## src/rtl/bist_pkg.sv

```systemverilog
// Shared BIST definitions: compactor FSM states, default MISR constants and the
// signature update function also used by the pattern-generator LFSR.
package bist_pkg;

    typedef enum logic [1:0] {
        IDLE,
        RUN,
        CMP,
        DONE
    } state_t;

    // Widest register the shared update function supports.
    localparam int MAX_W = 32;

    localparam int          DEF_SIG_W = 16;
    localparam logic [15:0] DEF_POLY  = 16'h1021;
    localparam logic [15:0] DEF_SEED  = 16'hFFFF;

    // One MISR/LFSR step on a register of 'width' bits held in the low bits of
    // MAX_W-wide operands: shift left, fold the taps if the shifted-out MSB was
    // set, XOR the input word, then drop everything above 'width'.
    function automatic logic [MAX_W-1:0] misr_next(
        input logic [MAX_W-1:0] sig,
        input logic [MAX_W-1:0] resp,
        input logic [MAX_W-1:0] poly,
        input int unsigned      width
    );
        logic [MAX_W-1:0] mask;
        logic [MAX_W-1:0] msb_word;
        mask     = {MAX_W{1'b1}} >> (MAX_W - width);
        msb_word = sig >> (width - 1);
        return ((sig << 1) ^ (msb_word[0] ? poly : '0) ^ resp) & mask;
    endfunction

endpackage

```

## src/rtl/resp_misr_compactor_misr.sv

```systemverilog
// Signature register: loads SEED on reset or load, folds one response word per
// enabled cycle.
module misr_reg
    import bist_pkg::*;
#(
    parameter int               SIG_W  = DEF_SIG_W,
    parameter int               RESP_W = 2,
    parameter logic [SIG_W-1:0] POLY   = SIG_W'(DEF_POLY),
    parameter logic [SIG_W-1:0] SEED   = SIG_W'(DEF_SEED)
) (
    input  logic              clk,
    input  logic              rst,
    input  logic              load,
    input  logic              en,
    input  logic [RESP_W-1:0] resp,
    output logic [SIG_W-1:0]  sig
);

    logic [SIG_W-1:0] sig_next;

    assign sig_next = SIG_W'(misr_next(MAX_W'(sig), MAX_W'(resp), MAX_W'(POLY), SIG_W));

    // NOTE: state registers use non-blocking assignments so every flop samples
    // the pre-edge values regardless of process ordering.
    always_ff @(posedge clk) begin
        if (rst) begin
            sig <= SEED;
        end else if (load) begin
            sig <= SEED;
        end else if (en) begin
            sig <= sig_next;
        end
    end

endmodule

```

## src/rtl/resp_misr_compactor.sv

```systemverilog
// BIST response compactor: start/busy/done FSM and pattern counter around a
// single MISR; compares the final signature against GOLDEN.
module resp_misr_compactor
    import bist_pkg::*;
#(
    parameter int               RESP_W  = 2,
    parameter int               SIG_W   = DEF_SIG_W,
    parameter logic [SIG_W-1:0] POLY    = SIG_W'(DEF_POLY),
    parameter logic [SIG_W-1:0] SEED    = SIG_W'(DEF_SEED),
    parameter int               NUM_PAT = 32,
    parameter logic [SIG_W-1:0] GOLDEN  = '0,
    localparam int              CNT_W   = $clog2(NUM_PAT + 1)
) (
    input  logic              clk,
    input  logic              rst,
    input  logic              start,
    input  logic              resp_valid,
    input  logic [RESP_W-1:0] resp,
    output logic              busy,
    output logic              done,
    output logic              pass,
    output logic [SIG_W-1:0]  signature,
    output logic [CNT_W-1:0]  pat_cnt
);

    localparam logic [CNT_W-1:0] LAST_CNT = CNT_W'(NUM_PAT - 1);

    state_t state_q;
    state_t state_d;
    logic   run_load;
    logic   accept;

    // start is honoured only outside an active run.
    assign run_load = start && (state_q == IDLE || state_q == DONE);
    assign accept   = (state_q == RUN) && resp_valid;

    // NOTE: next-state is given a default before the case so no path through
    // the combinational block can infer a latch.
    always_comb begin
        state_d = state_q;
        unique case (state_q)
            IDLE, DONE: if (start) state_d = RUN;
            RUN:        if (accept && pat_cnt == LAST_CNT) state_d = CMP;
            CMP:        state_d = DONE;
            default:    state_d = IDLE;
        endcase
    end

    always_ff @(posedge clk) begin
        if (rst) begin
            state_q <= IDLE;
            pat_cnt <= '0;
            pass    <= 1'b0;
        end else begin
            state_q <= state_d;
            if (run_load) begin
                pat_cnt <= '0;
                pass    <= 1'b0;
            end else begin
                if (accept) pat_cnt <= pat_cnt + 1'b1;
                if (state_q == CMP) pass <= (signature == GOLDEN);
            end
        end
    end

    assign busy = (state_q == RUN) || (state_q == CMP);
    assign done = (state_q == DONE);

    misr_reg #(
        .SIG_W  (SIG_W),
        .RESP_W (RESP_W),
        .POLY   (POLY),
        .SEED   (SEED)
    ) u_misr (
        .clk  (clk),
        .rst  (rst),
        .load (run_load),
        .en   (accept),
        .resp (resp),
        .sig  (signature)
    );

endmodule

```

## config.mk

```make
export PLATFORM = asap7
export DESIGN_NAME = resp_misr_compactor
export DESIGN_NICKNAME = d
export VERILOG_FILES = /design/src/rtl/bist_pkg.sv /design/src/rtl/resp_misr_compactor_misr.sv /design/src/rtl/resp_misr_compactor.sv
export SDC_FILE = /design/constraint.sdc
export NUM_CORES = 1
export LEC_CHECK = 0
export BUFFER_PORTS_ARGS = -buffer_cell BUFx4_ASAP7_75t_R
export CAP_MARGIN = 10
export CORE_MARGIN = 1
export CORE_UTILIZATION = 30
export CORNER = BC
export DETAILED_ROUTE_END_ITERATION = 6
export MAX_ROUTING_LAYER = M5
export PLACE_DENSITY = 0.58
export SLEW_MARGIN = 20
export SYNTH_ARGS = -nofsm -noshare
export SYNTH_HDL_FRONTEND = slang
export SYNTH_SLANG_ARGS = --single-unit
```

## constraint.sdc

```tcl
# times in ps, capacitances in fF
create_clock -name clk -period 210 [get_ports clk]
set_input_delay 31.5 -clock clk [delete_from_list [all_inputs] [get_ports clk]]
set_output_delay 31.5 -clock clk [all_outputs]
set_load 0.5 [all_outputs]
```

==> results.sh, run 1 <==
export IMPL_status="completed"
export IMPL_reg2reg_depth=4
export IMPL_synth_top_area_share=0.385
export IMPL_finalCritPeriodShare=0.895
export IMPL_ir_drop_uv=2790
export IMPL_cts_root_buf="BUFx2"
export IMPL_pwr_density_cell_nw_per_um2=13400
export IMPL_ios=31
export IMPL_diodes=0
export IMPL_synth_cell_types=28
export IMPL_grt_pass1_vias=1237
export IMPL_power_leakage_nw=15.9
export IMPL_final_nets=184
export IMPL_cts_tree="done"
export IMPL_num_vias=1287
export IMPL_synthArstFlopShare=0
export IMPL_timing_rr_start="state_q[1]"
export IMPL_seq_area_frac_synth=0.385
export IMPL_row_count=29
export IMPL_worstMarginPinSlew_ps=67.8
export IMPL_maxCapViolCount=0
export IMPL_fin_cells=235
export IMPL_gp_congestion=0.516
export IMPL_drc=0
export IMPL_postSynth_topFlopCell="DFFHQNx1"
export IMPL_first_iter_violations=59
export IMPL_crit_start="state_q[0]"
export IMPL_grt_setup_unrepaired="no"
export IMPL_synthCells=159
export IMPL_hold_start="rst"
export IMPL_worstPathMaxFanout=10
export IMPL_required_ps=179
export IMPL_fmax_mhz=5320
export IMPL_grt_overflow=0
export IMPL_endpoint_kind="primary output"
export IMPL_stdcell_area_um2=22.5
export IMPL_cts_resized=0
export IMPL_dp_cells=231
export IMPL_grt_usage=0.0566
export IMPL_slew_headroom=0.788
export IMPL_hold_violations=0
export IMPL_avgViaCountPerCell=5.48
export IMPL_path_clk_slew_ps=31
export IMPL_cts_inserted_buffers=3
export IMPL_ys_ff_latch=25
export IMPL_coreArea_um2=61.7
export IMPL_htree_levels=1
export IMPL_hold_buffers=0
export IMPL_hp_class="in2reg"
export IMPL_dpl_instance_area_um2=22.2
export IMPL_tns_ps=0
export IMPL_fin_crit_ps=188
export IMPL_cts_setup_buffers=0
export IMPL_wire_per_inst_um=1.43
export IMPL_drive_above_1_share=0.333
export IMPL_die_h_um=9.94
export IMPL_area_growth_pct=19.0
export IMPL_worstHoldPathCells=2
export IMPL_setup_violations=0
export IMPL_yosysWarningCount=1
export IMPL_path_class="reg2out"
export IMPL_crit_path_start_kind="flop"
export IMPL_cts_buffer_depth=2
export IMPL_syn_area_um2=18.9
export IMPL_synthesis_nets=165
export IMPL_synth_area_leaders="DFFHQNx1, OR3x1, AO21x1, NAND2x1, INVx1"
export IMPL_ant_nets=0
export IMPL_dieWidth_um=9.94
export IMPL_synth_top_cell_by_area="DFFHQNx1"
export IMPL_start_util=0.307
export IMPL_finClkSkew_ps=2.96
export IMPL_clock_latency_ps=37
export IMPL_dp_hpwl_um=249
export IMPL_maxSlewViolCount=0
export IMPL_num_fill_cells=330
export IMPL_port_buffers=30
export IMPL_synth_area_per_cell_um2=0.119
export IMPL_wl_um=337
export IMPL_whs_ps=6.45
export IMPL_critPathArrivalTime_ps=157
export IMPL_die_area_um2=98.8
export IMPL_cts_sinks=25
export IMPL_grt_pass1_wl_um=560
export IMPL_grt_max_degree=18
export IMPL_first_pass_iters=2
logic make-up after synthesis:
group,Yosys count,share of synthesized area
AO/OA/AOI/OAI,23,0.115
XOR/XNOR,7,0.0601
buffers and inverters,46,0.153
flip-flops,25,0.385
AND/OR/NAND/NOR,58,0.287
path summary, 6_finish.rpt:
path | slack (ps) | to
hold reg to reg | 50 | pat_cnt[4]
setup / recovery | 22 | done
hold / removal | 6 | state_q[1]
setup reg to reg | 47 | u_misr.sig[1]
critical path, stage by stage (launching register included):
cell and delay, ps:
DFFHQNx1 59, BUFx3 27, NOR2x1 12, BUFx4 20
sequential cells by signal, summed over array words and instances, names as in the netlist:
register and count:
pass 1, u_misr.sig 16, state_q 2, pat_cnt 6
report_power, final:
group          internal (mW)  switching [mW]
registers              0.181         0.00314
logic                 0.0182          0.0186
clock network         0.0257          0.0548
total                  0.225          0.0765
cells in the final DEF, fill, tap and decap left out, types with 4 or more instances in the layout:
| cell | instances |
|---|---|
| AND3x1 | 4 |
| NAND2x1 | 16 |
| AND2x2 | 6 |
| XNOR2x2 | 4 |
| AND4x1 | 4 |
| AO21x1 | 16 |
| BUFx2 | 4 |
| DFFHQNx1 | 25 |
| BUFx4 | 30 |
| INVx1 | 27 |
| OR3x1 | 17 |
cell usage after synthesis, types with 2 or more instances:
master and instances:
XNOR2x2 4, AND3x1 4, NAND2x1 16, OR3x1 17, DFFHQNx1 25, BUFx6f 2, NOR2x1 2, OA21x2 2
OR4x1 2, AND2x2 6, XOR2x2 2, BUFx2 16, AND4x1 4, INVx1 27, OA211x2 2, AO21x1 16
final cells by class:
| cell class | count | area (um^2) | area share |
|---|---|---|---|
| Clock buffer | 4 | 0.292 | 0.0130 |
| Sequential cell | 25 | 7.29 | 0.324 |
| Timing Repair Buffer | 33 | 3.32 | 0.148 |
| Inverter | 27 | 1.18 | 0.0525 |
| Multi-Input combinational cell | 88 | 8.73 | 0.388 |
| Tap cell | 58 | 1.69 | 0.0751 |
per-stage QoR:
step,power [mW],setup WS [ps],util
floorplan,0.221,52.0,-
global placement,0.229,46.2,0.360
detailed placement,0.229,45.0,0.360
CTS,0.303,20.5,0.365
global route,0.309,15.3,0.365
finish,0.301,22.0,0.365
routing by layer:
layer / vias up / global-route usage / routed length [um]
M4: 16 / 0.00910 / 16
M1: 531 / - / -
M5: 0 / 0.0168 / 13
M2: 679 / 0.109 / 154
M3: 61 / 0.0771 / 152
M6: 0 / - / 0
M7: - / - / 0
Note: power is estimated with default switching activity, not from simulation.
==> inputs of run 2 (changes only) <==
--- a/config.mk
+++ b/config.mk
@@ -8,11 +8,12 @@
 export BUFFER_PORTS_ARGS = -buffer_cell BUFx4_ASAP7_75t_R
 export CAP_MARGIN = 10
 export CORE_MARGIN = 1
-export CORE_UTILIZATION = 30
+export CORE_UTILIZATION = 54
 export CORNER = BC
+export CTS_CLUSTER_DIAMETER = 8
 export DETAILED_ROUTE_END_ITERATION = 6
 export MAX_ROUTING_LAYER = M5
-export PLACE_DENSITY = 0.58
+export PLACE_DENSITY = 0.86
 export SLEW_MARGIN = 20
 export SYNTH_ARGS = -nofsm -noshare
 export SYNTH_HDL_FRONTEND = slang
==> results.sh, run 2 (synthesized netlist as in run 1, its figures left out) <==
export IMPL_status="completed"
export IMPL_wl_m2_um=131
export IMPL_cts_root_buf="BUFx2"
export IMPL_row_count=21
export IMPL_grt_pass1_vias=1277
export IMPL_maxCapViolCount=0
export IMPL_die_area_um2=62.7
export IMPL_slew_headroom=0.798
export IMPL_avgViaCountPerCell=5.77
export IMPL_pwr_density_cell_nw_per_um2=13700
export IMPL_finClkSkew_ps=3.41
export IMPL_critPathArrivalTime_ps=159
export IMPL_endpoint_kind="primary output"
export IMPL_dr_wl_m3_um=148
export IMPL_wl_m4_um=23
export IMPL_first_pass_iters=2
export IMPL_diodes=0
export IMPL_drive_above_1_share=0.333
export IMPL_clock_latency_ps=37
export IMPL_port_buffers=30
export IMPL_cts_inserted_buffers=3
export IMPL_coreArea_um2=33.4
export IMPL_whs_ps=5.51
export IMPL_wire_per_inst_um=1.44
export IMPL_fmax_mhz=5250
export IMPL_gp_congestion=0.567
export IMPL_grt_pass1_wl_um=532
export IMPL_cts_resized=0
export IMPL_cts_buffer_depth=2
export IMPL_fin_crit_ps=190
export IMPL_dp_hpwl_um=249
export IMPL_utilization=0.661
export IMPL_top_register="u_misr.sig"
export IMPL_drc=0
export IMPL_num_fill_cells=199
export IMPL_wl_um=316
export IMPL_grt_setup_unrepaired="no"
export IMPL_finalCritPeriodShare=0.906
export IMPL_dieWidth_um=7.92
export IMPL_ios=31
export IMPL_seq_area_um2=7.29
export IMPL_maxSlewViolCount=0
export IMPL_path_class="reg2out"
export IMPL_worst_slack_ps=19.7
export IMPL_hold_buffers=0
export IMPL_ir_drop_uv=7350
export IMPL_hp_class="in2reg"
export IMPL_final_nets=184
export IMPL_worstMarginPinSlew_ps=64.6
export IMPL_grt_max_degree=18
export IMPL_area_growth_pct=16.5
export IMPL_cts_setup_buffers=0
export IMPL_dp_cells=215
export IMPL_path_clk_slew_ps=32
export IMPL_die_h_um=7.92
export IMPL_largest_reg_flops=16
export IMPL_htree_levels=1
export IMPL_final_cell_mix="BUFx4, INVx1, DFFHQNx1"
export IMPL_tns_ps=0
export IMPL_fin_cells=219
export IMPL_dpl_instance_area_um2=21.8
export IMPL_num_vias=1264
export IMPL_crit_path_start_kind="flop"
export IMPL_hold_violations=0
export IMPL_power_leakage_nw=15.9
export IMPL_worstPathMaxFanout=9
export IMPL_setup_violations=0
export IMPL_p_total_mw=0.301
export IMPL_cts_tree="done"
export IMPL_multiInputGateArea_um2=8.73
export IMPL_final_common_cell="BUFx4"
export IMPL_detailedPlace_worstSlack_ps=44.2
export IMPL_grt_overflow=0
export IMPL_first_iter_violations=22
export IMPL_ant_nets=0
export IMPL_cts_sinks=25
export IMPL_required_ps=179
export IMPL_stdcell_area_um2=22.0
export IMPL_largestRegisters="u_misr.sig (16), pat_cnt (6), state_q (2)"
export IMPL_start_util=0.567
export IMPL_grt_usage=0.0854
==> run 2: cell counts in the layout (fill, tap and decap cells not counted) <==
No cell type changed its count.
==> run 2: where the power goes <==
group	leakage [nW]	switching, mW	internal [mW]
registers	3.47	0.00341	0.181
clock network	0.174	0.0543	0.0257
logic	12.3	0.0184	0.0182
total	15.9	0.0761	0.225
==> run 2: critical path, stage by stage (launching register included) <==
cell and delay, ps:
DFFHQNx1 62, XNOR2x2 35, INVx1 8, BUFx4 17
==> run 2: cell type report <==
| cell class | count | share of cell area |
|---|---|---|
| multi-input cells | 88 | 0.396 |
| flip-flops and latches | 25 | 0.331 |
| repair buffers | 33 | 0.151 |
| well taps | 42 | 0.0556 |
| inverters | 27 | 0.0536 |
| clock buffers | 4 | 0.0132 |
==> run 2: worst paths after layout <==
kind	from	slack, ps	depth (start not counted)	endpoint
worst max-delay path	state_q[0]	20	3	busy
worst min-delay path	rst	6	2	state_q[1]
worst max register to register	state_q[1]	46	4	u_misr.sig[0]
worst min register to register	pat_cnt[4]	50	2	pat_cnt[4]
==> run 2: routing by layer <==
layer | global-route usage | part of all wire
M6 | - | 0
M2 | 0.143 | 0.41
M3 | 0.137 | 0.47
M4 | 0.0193 | 0.073
M5 | 0.0186 | 0.035
M7 | - | 0
==> inputs of run 3 (changes only) <==
==> constraint.sdc (replaced) <==
# times in ps, capacitances in fF
create_clock -name clk -period 200 [get_ports clk]
set_input_delay 30 -clock clk [delete_from_list [all_inputs] [get_ports clk]]
set_output_delay 30 -clock clk [all_outputs]
set_load 0.5 [all_outputs]
==> results.sh, run 3 (synthesized netlist as in run 1, its figures left out) <==
export IMPL_status="completed"
export IMPL_fin_crit_ps=189
export IMPL_whs_ps=3.80
export IMPL_cts_inserted_buffers=3
export IMPL_gp_congestion=0.568
export IMPL_final_nets=184
export IMPL_die_area_um2=62.7
export IMPL_crit_buf_inv=2
export IMPL_dp_hpwl_um=248
export IMPL_path_class="reg2out"
export IMPL_row_count=21
export IMPL_maxCapViolCount=0
export IMPL_finClkSkew_ps=3.22
export IMPL_avgViaCountPerCell=5.72
export IMPL_crit_path_max_incr_delay_ps=62
export IMPL_maxSlewViolCount=0
export IMPL_power_switching_mw=0.0787
export IMPL_path_clk_slew_ps=31
export IMPL_cts_buffer_depth=2
export IMPL_setup_violations=0
export IMPL_ios=31
export IMPL_dr_wl_m3_um=147
export IMPL_first_iter_violations=52
export IMPL_grt_pass1_wl_um=524
export IMPL_coreArea_um2=33.4
export IMPL_wl_um=310
export IMPL_hp_class="in2reg"
export IMPL_grt_pass1_vias=1256
export IMPL_port_buffers=30
export IMPL_grt_overflow=0
export IMPL_cp_cell_sequence="XNOR2x2, INVx1, BUFx4"
export IMPL_cts_resized=0
export IMPL_crit_path_start_kind="flop"
export IMPL_hold_violations=0
export IMPL_pwr_density_cell_nw_per_um2=14300
export IMPL_top_register="u_misr.sig"
export IMPL_num_vias=1252
export IMPL_ant_nets=0
export IMPL_utilization=0.661
export IMPL_start_util=0.567
export IMPL_largest_reg_flops=16
export IMPL_worstPathMaxFanout=9
export IMPL_diodes=0
export IMPL_p_int_mw=0.236
export IMPL_grt_setup_unrepaired="no"
export IMPL_clockPowerShare=0.264
export IMPL_reg2reg_depth=4
export IMPL_worstMarginPinSlew_ps=63.5
export IMPL_critical_path_top_delay_family="flip-flops"
export IMPL_dieWidth_um=7.92
export IMPL_fmax_mhz=5300
export IMPL_worstHoldPathCells=2
export IMPL_first_pass_iters=2
export IMPL_cpMaxStageDelayCell="DFFHQNx1"
export IMPL_cp_depth=3
export IMPL_combPwrFrac=0.121
export IMPL_drive_above_1_share=0.333
export IMPL_tns_ps=0
export IMPL_ir_drop_uv=8530
export IMPL_fin_cells=219
export IMPL_cts_sinks=25
export IMPL_cts_root_buf="BUFx2"
export IMPL_seqPwrFrac=0.615
export IMPL_wire_per_inst_um=1.42
export IMPL_required_ps=170
export IMPL_clock_latency_ps=37
export IMPL_critPathArrivalTime_ps=159
export IMPL_largestRegisters="u_misr.sig (16), pat_cnt (6), state_q (2)"
export IMPL_dp_cells=215
export IMPL_cts_setup_buffers=0
export IMPL_final_common_cell="BUFx4"
export IMPL_power_leakage_nw=15.9
export IMPL_cts_tree="done"
export IMPL_htree_levels=1
export IMPL_area_growth_pct=16.5
export IMPL_wl_m2_um=127
export IMPL_die_h_um=7.92
export IMPL_grt_max_degree=18
export IMPL_drc=0
export IMPL_finalCritPeriodShare=0.943
export IMPL_wl_m4_um=20
export IMPL_grt_usage=0.0860
export IMPL_worst_slack_ps=11.4
export IMPL_hold_buffers=0
export IMPL_endpoint_kind="primary output"
export IMPL_final_cell_mix="BUFx4, INVx1, DFFHQNx1"
export IMPL_detailedPlace_worstSlack_ps=34.2
export IMPL_slew_headroom=0.801
export IMPL_swShare=0.250
==> run 3: cell counts in the layout (fill, tap and decap cells not counted) <==
Identical to the previous run, type by type.
==> run 3: worst paths after layout <==
kind                            slack [ps]            end        from
worst max-delay path                    11           busy  state_q[0]
worst min register to register          50     pat_cnt[4]  pat_cnt[4]
worst max register to register          35  u_misr.sig[1]  state_q[1]
worst min-delay path                     4     state_q[1]         rst
==> run 3: worst reg2reg max path, stage delays in order (launching register included) <==
cell and delay, ps:
DFFHQNx1 58, NAND2x2 22, OR2x2 41, AND2x2 27, OR3x1 12
==> run 3: power groups by stage <==
stage,combinational [mW],sequential [mW],clock [mW]
finish,0.0381,0.194,0.0830
global route,0.0401,0.194,0.0864
CTS,0.0384,0.194,0.0832
detailed placement,0.0382,0.201,0
global placement,0.0377,0.201,0
floorplan,0.0321,0.200,0
==> run 3: cell type report <==
type / instances / area (um^2)
fillers: 197 / 11.3
flip-flops and latches: 25 / 7.29
repair buffers: 33 / 3.32
clock buffers: 4 / 0.292
multi-input cells: 88 / 8.73
well taps: 42 / 1.22
inverters: 27 / 1.18
==> run 3: metal layers <==
metal / vias to the layer above / track usage / share of wire
M1: 530 / - / -
M2: 651 / 0.145 / 0.41
M3: 52 / 0.131 / 0.47
M4: 19 / 0.0220 / 0.065
M5: 0 / 0.0236 / 0.045
M6: 0 / - / 0
M7: - / - / 0
==> run 3: metrics by stage <==
step / area, um^2 / power (mW)
floorplan: 18.9 / 0.232
global placement: 21.8 / 0.239
detailed placement: 21.8 / 0.240
CTS: 22.0 / 0.315
global route: 22.0 / 0.321
finish: 22.0 / 0.315
